**config.mk**
```make
export PLATFORM = ihp-sg13g2
export DESIGN_NAME = uar_top
export DESIGN_NICKNAME = d
export VERILOG_FILES = /design/src/rtl/uar_top.sv
export SDC_FILE = /design/constraint.sdc
export NUM_CORES = 1
export LEC_CHECK = 0
export BUFFER_PORTS_ARGS = -buffer_cell sg13g2_buf_1
export CORE_MARGIN = 24
export CORE_UTILIZATION = 51
export DETAILED_ROUTE_END_ITERATION = 10
export PLACE_DENSITY_LB_ADDON = 0.1
export SYNTH_ARGS = -nofsm -noshare
export SYNTH_HDL_FRONTEND = slang
export SYNTH_SLANG_ARGS = --single-unit
```
**constraint.sdc**
```tcl
create_clock -name clk -period 0.8 [get_ports clk]
set_input_delay 0.16 -clock clk [delete_from_list [all_inputs] [get_ports clk]]
set_output_delay 0.16 -clock clk [all_outputs]
set_load 0.01 [all_outputs]
```
**src/rtl/uar_top.sv**
```systemverilog
// UART 8N1 receiver with a configurable bit period and framing-error detection.
// Define UAR_SYNC_EN to add a 2-flop input synchronizer for asynchronous lines.
module uar_top #(
  parameter int CLKS_PER_BIT = 1
) (
  input  logic       clk,
  input  logic       rst,
  input  logic       ser_in,
  output logic [7:0] dout_byte,
  output logic       dout_rdy,
  output logic       frame_err,
  output logic       rx_busy
);

  localparam int HALF = CLKS_PER_BIT / 2;
  localparam int CW   = $clog2(CLKS_PER_BIT) + 1;
  localparam logic [CW-1:0] HALF_C = CW'(HALF);
  localparam logic [CW-1:0] LAST_C = CW'(CLKS_PER_BIT - 1);

  typedef enum logic [2:0] {WAIT_IDLE, IDLE, START, DATA, STOP} state_t;

  state_t        state_reg;
  logic [CW-1:0] cnt_reg;
  logic [3:0]    bit_cnt_reg;
  logic [7:0]    shreg_reg;
  logic          s_in;

`ifdef UAR_SYNC_EN
  logic sync1_reg, sync2_reg;

  // Both flops reset high so the line reads idle straight out of reset.
  always_ff @(posedge clk) begin
    if (rst) begin
      sync1_reg <= 1'b1;
      sync2_reg <= 1'b1;
    end else begin
      sync1_reg <= ser_in;
      sync2_reg <= sync1_reg;
    end
  end

  assign s_in = sync2_reg;
`else
  assign s_in = ser_in;
`endif

  always_ff @(posedge clk) begin
    if (rst) begin
      state_reg   <= WAIT_IDLE;
      cnt_reg     <= '0;
      bit_cnt_reg <= 4'd0;
      shreg_reg   <= 8'h00;
      dout_byte   <= 8'h00;
      dout_rdy    <= 1'b0;
      frame_err   <= 1'b0;
      rx_busy     <= 1'b0;
    end else begin
      dout_rdy  <= 1'b0;
      frame_err <= 1'b0;
      case (state_reg)
        WAIT_IDLE: begin
          if (s_in) state_reg <= IDLE;
        end
        IDLE: begin
          if (!s_in) begin
            rx_busy     <= 1'b1;
            bit_cnt_reg <= 4'd0;
            // With one clock per bit there is no mid-bit to wait for.
            if (HALF == 0) begin
              state_reg <= DATA;
              cnt_reg   <= '0;
            end else begin
              state_reg <= START;
              cnt_reg   <= CW'(1);
            end
          end
        end
        START: begin
          if (cnt_reg == HALF_C) begin
            cnt_reg <= '0;
            if (!s_in) begin
              state_reg <= DATA;
            end else begin
              state_reg <= IDLE;
              rx_busy   <= 1'b0;
            end
          end else begin
            cnt_reg <= cnt_reg + CW'(1);
          end
        end
        DATA: begin
          if (cnt_reg == LAST_C) begin
            shreg_reg   <= {s_in, shreg_reg[7:1]};
            bit_cnt_reg <= bit_cnt_reg + 4'd1;
            cnt_reg     <= '0;
            if (bit_cnt_reg == 4'd7) state_reg <= STOP;
          end else begin
            cnt_reg <= cnt_reg + CW'(1);
          end
        end
        STOP: begin
          if (cnt_reg == LAST_C) begin
            cnt_reg <= '0;
            rx_busy <= 1'b0;
            if (s_in) begin
              dout_byte <= shreg_reg;
              dout_rdy  <= 1'b1;
              state_reg <= IDLE;
            end else begin
              frame_err <= 1'b1;
              state_reg <= WAIT_IDLE;
            end
          end else begin
            cnt_reg <= cnt_reg + CW'(1);
          end
        end
        default: state_reg <= WAIT_IDLE;
      endcase
    end
  end

endmodule

```
==> flow_summary.yaml, run 1 <==
drt:
  detail_route.vias_per_cell: 5.40
  antenna_left: 0
  first_pass_iters: 4
  routed_wire_length_per_instance_um: 20.0
  drt_iter0_drc: 39
  dr_total_vias: 1005
  finalWirelength_mm: 3.72
  drc: 0
global_route:
  grt_antenna_before_repair: 0
  grt_first_pass_wirelength_mm: 6.13
  overflow: 0
  grt_start_max_net_pins: 9
  global_route.usage.total_pct: 4.32
  grt_pass1_vias: 1042
synthesis:
  sequential_element_share_of_the_synthesized_area_pct: 56.2
  synthesis.area_mm2: 0.00227
  synth_cells: 124
  yosys_most_used_dff: "sg13g2_dfrbpq_1"
  synth_seq_cells: 26
  avgSynthCellArea_um2: 18.3
  most_instantiated_library_cell_after_synthesis: "sg13g2_dfrbpq_1"
  synth-simple-area-share_pct: 19.1
  synth_compound_gate_area_share_pct: 12.6
  synth_cell_type_count: 24
  synth_common_cells: "sg13g2_dfrbpq_1, sg13g2_o21ai_1, sg13g2_a21oi_1"
  synth_xor_area_share_pct: 0.641
  synth.area.mux_share_pct: 6.41
  synth_area_leader_cell: "sg13g2_dfrbpq_1"
  synth_top_area_share_pct: 56.2
  synth.yosys.warnings: 1
  dominant_combinational_cell_family_by_area_after_synthesis: "simple AND/OR/NAND/NOR gates"
  synth.area.top_cells: "sg13g2_dfrbpq_1, sg13g2_o21ai_1, sg13g2_mux2_1"
placement:
  place_congestion: 0.473
  placement.cell_area_mm2: 0.00266
  hpwl_mm: 2.82
  buffer_ports.inserted: 13
clock_tree:
  cts_tree: "built"
  worst_skew_pair.late_latency_ns: 0.21
  cts_max_path_buffers: 2
  hold_buffers: 0
  cts.root.buffer_cell: "sg13g2_buf_2"
  clkTransAtPathRegs_ns: 0.07
  ctsHtreeMaxLevel: 2
  clock_sinks: 26
  cts-buffers-inserted: 5
cells_and_area:
  final_cell_area_mm2: 0.00287
  syn_to_final_growth_pct: 26.8
  share_of_layout_cells_above_drive_strength_1_pct: 15.1
  design.final.nets: 189
  num-fill-cells: 176
  n_antenna_cell: 0
  final_core_utilization_pct: 71.7
timing:
  finalClockSkew_ns: 0.00623
  final_max_slew_viol_count: 0
  timing.slew.headroom_pct: 93.7
  period_share_pct: 106
  layout_setup_ws_ns: -0.0484
  number_of_max_fanout_violations_in_the_final_report: 0
  finalSetupViolations: 13
  final_hold_violation_count: 0
  worstMarginPinSlew_ns: 0.158
  fin_worst_hold_slack_ns: 0.150
  layout_min_cycle_time_ns: 0.848
  rsz0062_at_grt: "yes"
  achievable-frequency_ghz: 1.18
critical_path:
  arrival_ns: 0.94
  critical_path_peak_fanout: 4
  worst-endpoint-required_ns: 0.89
  path_delay_family: "simple AND/OR/NAND/NOR gates"
  crit_path_start_kind: "flip-flop"
  regToRegSetupSlack_ns: -0.05
  crit_path_max_incr_delay_ns: 0.22
  timing.critical_path.buf_inv: 2
  worstPathCellList: "nand3b_1 > buf_4 > buf_2 > nor4_2 > nand3b_1"
  timing.critical_path.to_type: "flip-flop"
  crit_type: "flip-flop to flip-flop"
  critPathMostFrequentCell: "sg13g2_nand3b_1"
  critical_path.slowest_cell: "sg13g2_dfrbpq_2"
power_and_ir_drop:
  power_per_cell_area_mw_per_mm2: 806
  power.total_w: 0.00232
  leakage_component_of_the_power_nw: 90.0
  ir_worst_vdd_mv: 5.86
worst_hold_path:
  timing.hold.worst.class: "primary input to flip-flop"
floorplanning:
  die_x_um: 115
  rows: 16
  die_height_um: 115
  floorplan.io_pins: 14
  die-area_mm2: 0.0131
  effective_utilization_at_floorplan_pct: 56.6
  well_tap_count: 0
  floorplan.core_area_mm2: 0.00401
run_status:
  status: "finished, violations left"
  failed_checks: "negative setup slack"
job:
  max_cap_violations: 0
[layout make-up]
| cell class | instances | area [µm²] | share of cell area, % |
|---|---|---|---|
| Clock buffer | 5 | 45.4 | 1.58 |
| Sequential cell | 26 | 1280 | 44.5 |
| Tie cell | 26 | 189 | 6.57 |
| Inverter | 3 | 16.3 | 0.568 |
| Clock inverter | 2 | 10.9 | 0.379 |
| Timing Repair Buffer | 39 | 430 | 15.0 |
| Multi-Input combinational cell | 85 | 904 | 31.4 |
[where the power goes]
group / switching (W) / internal (W) / total, W
Sequential: 0.00000864 / 0.00176 / 0.00177
Combinational: 0.0000875 / 0.0000695 / 0.000157
Clock: 0.000258 / 0.000133 / 0.000391
[placed cells by master (no fill, tap or decap), types with 2 or more instances in the layout]
cell type         n
sg13g2_nand3_1   10
sg13g2_nor4_2     2
sg13g2_buf_4      2
sg13g2_nor3_1     4
sg13g2_mux2_1     8
sg13g2_nand3b_1   3
sg13g2_dfrbpq_2   3
sg13g2_nor2b_1    5
sg13g2_o21ai_1   18
sg13g2_inv_1      5
sg13g2_buf_8      5
sg13g2_a21oi_1   12
sg13g2_buf_2     12
sg13g2_tiehi     26
sg13g2_and2_1     8
sg13g2_nand2b_1   4
sg13g2_nand2b_2   3
sg13g2_buf_1     24
sg13g2_dfrbpq_1  23
sg13g2_nand2_1    2
[metal layers]
metal | up-vias | part of all wire (%) | track usage, % | routed length, µm
Metal5 | - | 0 | 0 | 0
Metal4 | 0 | 3.1 | 0 | 115
Metal3 | 20 | 44 | 6.50 | 1650
Metal2 | 436 | 53 | 11.4 | 1960
Metal1 | 549 | - | - | -
[per-stage QoR]
step	cells	TNS, ns	setup slack, ns
final	186	-0.407	-0.0484
after global routing	186	-1.17	-0.0923
after CTS	184	-0.507	-0.0588
after detailed placement	176	-0.345	-0.0471
after global placement	176	-0.00537	-0.00471
after floorplan	149	-0.603	-0.0628
[worst reg2reg max path: cells and delay by family (launching register included)]
kind | cells | stage delay [ns]
AND/OR/NAND/NOR | 3 | 0.30
flip-flops | 1 | 0.22
buffers and inverters | 2 | 0.20
[cells by family after synthesis]
family	after synthesis
AND/OR/NAND/NOR	45
AO/OA/AOI/OAI	31
flip-flops	26
buffers and inverters	12
multiplexers	8
XOR/XNOR	1
other	1
[timing repair]
action	4_1_cts	5_1_grt
endpoints found under the setup margin	13	24
pin swaps	10	11
gates resized for setup	6	11
cloned	0	0
setup buffers	1	2
[worst paths after layout]
path | startpoint | endpoint | cells past startpoint
worst max register to register | state_reg[1]$_SDFFE_PP0P_ | bit_cnt_reg[3]$_SDFFE_PP0P_ | 5
worst max-delay path | state_reg[1]$_SDFFE_PP0P_ | bit_cnt_reg[3]$_SDFFE_PP0P_ | 5
worst min register to register | dout_byte[0]$_SDFFE_PP0P_ | dout_byte[0]$_SDFFE_PP0P_ | 2
worst min-delay path | ser_in | dout_rdy$_SDFF_PP0_ | 3
Note: power is estimated with default switching activity, not from simulation.
==> run 2, diff against run 1 <==
--- a/config.mk
+++ b/config.mk
@@ -6,7 +6,7 @@
 export NUM_CORES = 1
 export LEC_CHECK = 0
 export BUFFER_PORTS_ARGS = -buffer_cell sg13g2_buf_1
-export CORE_MARGIN = 24
+export CORE_MARGIN = 22
 export CORE_UTILIZATION = 51
 export DETAILED_ROUTE_END_ITERATION = 10
 export PLACE_DENSITY_LB_ADDON = 0.1
==> run 2 against run 1 <==
  * Sequential share of layout area grew 1.7 points
  * Critical path depth shrank 1
  * Largest power group unchanged
  * Utilization shrank 6.9 points
  * The run still ends with negative setup slack unresolved
  * Final area shrank 3.9%
  * Routed wire length shrank 2.7%
  * Critical endpoint is now shreg_reg[0]$_SDFFE_PP0P_
  * Via count shrank 3.9%
  * Count of clock-buffer cells in the layout is the same
  * Highest routed layer unchanged
  * Die area shrank 6.9%
==> flow_summary.yaml, run 2 (same netlist as run 1, synthesis figures left out) <==
cells_and_area:
  share_of_layout_cells_above_drive_strength_1_pct: 13.0
  n_antenna_cell: 0
  design.final.nets: 188
  num-fill-cells: 221
  commonest_non_fill_non_tap_cell_in_the_layout: "sg13g2_buf_1"
  syn_to_final_growth_pct: 21.9
  mostFrequentLayoutCells: "sg13g2_buf_1, sg13g2_tiehi, sg13g2_dfrbpq_1"
floorplanning:
  die_x_um: 111
  floorplan.io_pins: 14
  rows: 17
  die_height_um: 111
  effective_utilization_at_floorplan_pct: 53.2
  well_tap_count: 0
  die-area_mm2: 0.0122
  floorplan.core_area_mm2: 0.00426
global_route:
  grt-busiest-layer: "Metal2"
  grt_util_metal2_pct: 10.3
  grt_antenna_before_repair: 0
  global_route.usage.metal4_pct: 0
  grt_pass1_vias: 1014
  overflow: 0
  grt_start_max_net_pins: 9
  grt.metal3_usage_pct: 7.05
  grt_first_pass_wirelength_mm: 5.74
  global_route.usage.total_pct: 4.23
clock_tree:
  clkTransAtPathRegs_ns: 0.07
  cts_tree: "built"
  worst_skew_pair.late_latency_ns: 0.20
  ctsHtreeMaxLevel: 2
  cts_max_path_buffers: 2
  hold_buffers: 0
  cts-buffers-inserted: 5
  cts.root.buffer_cell: "sg13g2_buf_2"
  clock_sinks: 26
timing:
  final_hold_violation_count: 0
  timing.slew.headroom_pct: 92.4
  number_of_max_fanout_violations_in_the_final_report: 0
  layout_min_cycle_time_ns: 0.808
  fin_tns_setup_ns: -0.0420
  finalClockSkew_ns: 0.00766
  rsz0062_at_grt: "yes"
  layout_setup_ws_ns: -0.00807
  achievable-frequency_ghz: 1.24
  finalSetupViolations: 7
  final_max_slew_viol_count: 0
  period_share_pct: 101
  worstMarginPinSlew_ns: 0.190
critical_path:
  critical_path_peak_fanout: 8
  worstPathCellList: "nand3b_1 > buf_4 > mux2_1 > and2_1"
  crit_type: "flip-flop to flip-flop"
  regToRegSetupSlack_ns: -0.008
  crit_path_start_kind: "flip-flop"
  critical_path.slowest_cell: "sg13g2_dfrbpq_1"
  path_delay_family: "simple AND/OR/NAND/NOR gates"
  timing.critical_path.to_type: "flip-flop"
  arrival_ns: 0.90
  timing.critical_path.buf_inv: 1
  crit_path_max_incr_delay_ns: 0.21
  worst-endpoint-required_ns: 0.89
placement:
  buffer_ports.inserted: 13
  hpwl_mm: 2.71
  place_congestion: 0.512
  pre_cts_ws_ns: -0.0606
drt:
  detail_route.vias_per_cell: 5.22
  first_pass_iters: 4
  dr_total_vias: 966
  routed_wire_length_per_instance_um: 19.6
  drt_iter0_drc: 49
  drc: 0
  antenna_left: 0
  finalWirelength_mm: 3.62
power_and_ir_drop:
  power.total_w: 0.00230
  power_per_cell_area_mw_per_mm2: 832
  leakage_component_of_the_power_nw: 104
  ir_worst_vdd_mv: 4.03
run_status:
  status: "finished, violations left"
  failed_checks: "negative setup slack"
worst_hold_path:
  timing.hold.worst.class: "primary input to flip-flop"
job:
  max_cap_violations: 0
==> run 2: cell types whose count changed in the layout (fill, tap and decap cells not counted), sizes merged <==
cell	delta
buf	-1
==> run 2: repair_timing <==
item | in CTS | in global routing
endpoints found under the setup margin | 13 | 21
setup buffers | 0 | 1
resized for setup | 3 | 7
pin swaps | 0 | 1
==> run 2: final cells by class <==
class / instances / area (µm²) / area share [%]
Clock buffer: 5 / 45.4 / 1.64
Clock inverter: 2 / 10.9 / 0.394
Inverter: 3 / 16.3 / 0.591
Multi-Input combinational cell: 85 / 911 / 33.0
Sequential cell: 26 / 1280 / 46.3
Tie cell: 26 / 189 / 6.83
Timing Repair Buffer: 38 / 312 / 11.3
==> run 2: stage by stage <==
step / std cells / hold WS (ns) / util (%) / instance area [µm²]
after floorplan: 149 / 0.278 / - / 2450
after global placement: 177 / 0.294 / 62.4 / 2650
after detailed placement: 177 / 0.301 / 62.4 / 2650
after CTS: 184 / 0.168 / 63.8 / 2720
after global routing: 185 / 0.173 / 64.9 / 2760
final: 185 / 0.181 / 64.9 / 2760
==> run 2: worst paths after layout <==
check / startpoint / end / cells after the start
setup reg to reg: state_reg[2]$_SDFFE_PP0P_ / shreg_reg[0]$_SDFFE_PP0P_ / 4
hold / removal: ser_in / dout_rdy$_SDFF_PP0_ / 3
setup / recovery: state_reg[2]$_SDFFE_PP0P_ / shreg_reg[0]$_SDFFE_PP0P_ / 4
hold reg to reg: dout_byte[7]$_SDFFE_PP0P_ / dout_byte[7]$_SDFFE_PP0P_ / 2
==> run 2: layer usage <==
metal,share of wire [%],vias to the layer above,routed length (µm)
Metal2,55,412,1990
Metal1,-,546,-
Metal3,44,8,1610
Metal4,0.72,0,26
Metal5,0,-,0
==> run 2: power by group <==
group          internal, W  switching, W  total (W)
sequential         0.00176    0.00000822    0.00177
combinational    0.0000533     0.0000832   0.000137
clock             0.000133      0.000259   0.000392
==> run 2: worst reg2reg max path, stage delays in order, from the launching register on <==
cell and delay, ns:
sg13g2_dfrbpq_1 0.21, sg13g2_nand3b_1 0.13, sg13g2_buf_4 0.13, sg13g2_mux2_1 0.14, sg13g2_and2_1 0.08
==> run 3, diff against run 2 <==
--- a/config.mk
+++ b/config.mk
@@ -6,7 +6,7 @@
 export NUM_CORES = 1
 export LEC_CHECK = 0
 export BUFFER_PORTS_ARGS = -buffer_cell sg13g2_buf_1
-export CORE_MARGIN = 22
+export CORE_MARGIN = 20
 export CORE_UTILIZATION = 51
 export DETAILED_ROUTE_END_ITERATION = 10
 export PLACE_DENSITY_LB_ADDON = 0.1
==> run 3 against run 2 <==
  * The flow still finishes with violations (negative setup slack)
  * Global-route usage increased by 0.57 points
  * Clock power increased by 5.1%
  * Count of clock-buffer cells in the layout unchanged
  * Final cell count did not move
  * Critical endpoint is now shreg_reg[7]$_SDFFE_PP0P_
  * Highest routed layer unchanged
==> flow_summary.yaml, run 3 (same netlist as run 1, synthesis figures left out) <==
run_status:
  status: "finished, violations left"
  failed_checks: "negative setup slack"
worst_hold_path:
  timing.hold.worst.class: "primary input to flip-flop"
  holdPathEnd: "dout_rdy$_SDFF_PP0_"
  whs_path_depth: 3
  hp-start: "ser_in"
critical_path:
  crit_path_start_kind: "flip-flop"
  crit_type: "flip-flop to flip-flop"
  regToRegSetupSlack_ns: -0.03
  arrival_ns: 0.94
  critical_path.slowest_cell: "sg13g2_dfrbpq_2"
  path_delay_family: "simple AND/OR/NAND/NOR gates"
  critical_path_peak_fanout: 8
  worst-endpoint-required_ns: 0.90
  worstReg2RegEnd: "shreg_reg[7]$_SDFFE_PP0P_"
  r2r_start: "state_reg[2]$_SDFFE_PP0P_"
  crit_path_max_incr_delay_ns: 0.21
  timing.critical_path.buf_inv: 1
  timing.critical_path.to_type: "flip-flop"
  reg2reg_depth: 4
  worstPathCellList: "nand3b_1 > buf_8 > mux2_1 > and2_1"
timing:
  period_share_pct: 104
  rsz0062_at_grt: "yes"
  final_hold_violation_count: 0
  number_of_max_fanout_violations_in_the_final_report: 0
  fin_tns_setup_ns: -0.302
  timing.slew.headroom_pct: 92.8
  finalClockSkew_ns: 0.0107
  final_max_slew_viol_count: 0
  achievable-frequency_ghz: 1.20
  worstMarginPinSlew_ns: 0.179
  layout_min_cycle_time_ns: 0.833
  layout_setup_ws_ns: -0.0331
  finalSetupViolations: 16
cells_and_area:
  syn_to_final_growth_pct: 24.3
  design.final.nets: 188
  n_antenna_cell: 0
  share_of_layout_cells_above_drive_strength_1_pct: 15.1
  mostFrequentLayoutCells: "sg13g2_tiehi, sg13g2_buf_1, sg13g2_dfrbpq_1"
  final_cell_area_mm2: 0.00282
  commonest_non_fill_non_tap_cell_in_the_layout: "sg13g2_tiehi"
floorplanning:
  rows: 16
  floorplan.core_area_mm2: 0.00401
  effective_utilization_at_floorplan_pct: 56.6
  well_tap_count: 0
  die-area_mm2: 0.0114
  floorplan.io_pins: 14
  die_height_um: 107
  die_x_um: 107
drt:
  antenna_left: 0
  finalWirelength_mm: 3.57
  dr_total_vias: 1017
  wl_metal2_mm: 1.80
  detail_route.vias_per_cell: 5.50
  drt_iter0_drc: 61
  metal3WireLength_mm: 1.69
  first_pass_iters: 4
  wl_metal4_um: 86
  routed_wire_length_per_instance_um: 19.3
  drc: 0
clock_tree:
  clock_sinks: 26
  worst_skew_pair.late_latency_ns: 0.21
  cts-buffers-inserted: 5
  cts_tree: "built"
  clkTransAtPathRegs_ns: 0.08
  cts_max_path_buffers: 2
  ctsHtreeMaxLevel: 2
  cts.root.buffer_cell: "sg13g2_buf_2"
  hold_buffers: 0
power_and_ir_drop:
  p_clk_share_pct: 17.7
  leakage_component_of_the_power_nw: 87.8
  power.total_w: 0.00233
  ir_worst_vdd_mv: 6.21
  internal-power_w: 0.00196
  p_switching_w: 0.000373
  power.share.switching_pct: 16.0
  combinationalPowerShare_pct: 6.6
  power_per_cell_area_mw_per_mm2: 827
  power_frac_seq_pct: 75.8
global_route:
  grt_start_max_net_pins: 9
  global_route.usage.total_pct: 4.81
  grt_antenna_before_repair: 0
  overflow: 0
  grt_first_pass_wirelength_mm: 5.95
  grt_pass1_vias: 1083
placement:
  hpwl_mm: 2.52
  placement.cell_area_mm2: 0.00266
  buffer_ports.inserted: 13
  place_congestion: 0.453
job:
  max_cap_violations: 0
-- run 3: cell count changes in the layout (fill, tap and decap cells not counted), moves of 2 or more --
cell | before | now
sg13g2_buf_1 | 27 | 24
sg13g2_buf_8 | 0 | 3
sg13g2_buf_2 | 13 | 11
sg13g2_buf_4 | 3 | 5
sg13g2_nor2b_1 | 5 | 3
sg13g2_nor2b_2 | 0 | 2
-- run 3: worst max path at each step --
stage / endpoint / cells past startpoint / slack, ns / from
after floorplan: shreg_reg[1]$_SDFFE_PP0P_ / 5 / -0.06 / state_reg[0]$_SDFFE_PP0P_
after global placement: shreg_reg[1]$_SDFFE_PP0P_ / 4 / -0.007 / state_reg[2]$_SDFFE_PP0P_
after detailed placement: dout_byte[6]$_SDFFE_PP0P_ / 5 / -0.04 / ser_in
after CTS: shreg_reg[7]$_SDFFE_PP0P_ / 4 / -0.02 / state_reg[2]$_SDFFE_PP0P_
after global routing: bit_cnt_reg[3]$_SDFFE_PP0P_ / 4 / -0.07 / state_reg[1]$_SDFFE_PP0P_
final: shreg_reg[7]$_SDFFE_PP0P_ / 4 / -0.03 / state_reg[2]$_SDFFE_PP0P_
-- run 3: layout make-up --
type / instances / area (µm²)
fillers: 198 / 1190
clock buffers: 5 / 45.4
repair buffers: 38 / 372
flip-flops and latches: 26 / 1280
multi-input cells: 85 / 904
tie cells: 26 / 189
clock inverters: 2 / 10.9
inverters: 3 / 16.3
-- run 3: power groups by stage --
| stage | combinational (W) | clock [W] | sequential, W |
|---|---|---|---|
| final | 0.000153 | 0.000412 | 0.00176 |
| after global placement | 0.000131 | 0 | 0.00180 |
| after CTS | 0.000143 | 0.000421 | 0.00176 |
| after global routing | 0.000167 | 0.000471 | 0.00176 |
| after floorplan | 0.0000955 | 0 | 0.00180 |
| after detailed placement | 0.000134 | 0 | 0.00180 |
-- run 3: per-layer routing --
layer   track usage [%]  vias up  share of wire, %
Metal4                0        0               2.4
Metal3             8.00       23                47
Metal5                0        -                 0
Metal2             11.7      449                50
Metal1                -      545                 -
-- run 3: stage by stage --
step	instances	hold slack [ns]	setup slack, ns	utilization (%)
5_1_grt	185	0.173	-0.0710	70.3
3_5_place_dp	174	0.292	-0.0375	66.5
6_report	185	0.166	-0.0331	70.3
3_3_place_gp	174	0.288	-0.00667	66.5
2_1_floorplan	149	0.278	-0.0628	-
4_1_cts	183	0.147	-0.0244	69.1
-- run 3: worst min-delay path: stages --
cell	delay [ns]
sg13g2_buf_1	0.08
sg13g2_nand2b_1	0.07
sg13g2_nor3_1	0.04
-- run 3: repair_timing --
item                       CTS  global route
pin swaps                    9             9
setup buffers                2             2
gates resized for setup      7             7
setup endpoints to repair   12            24
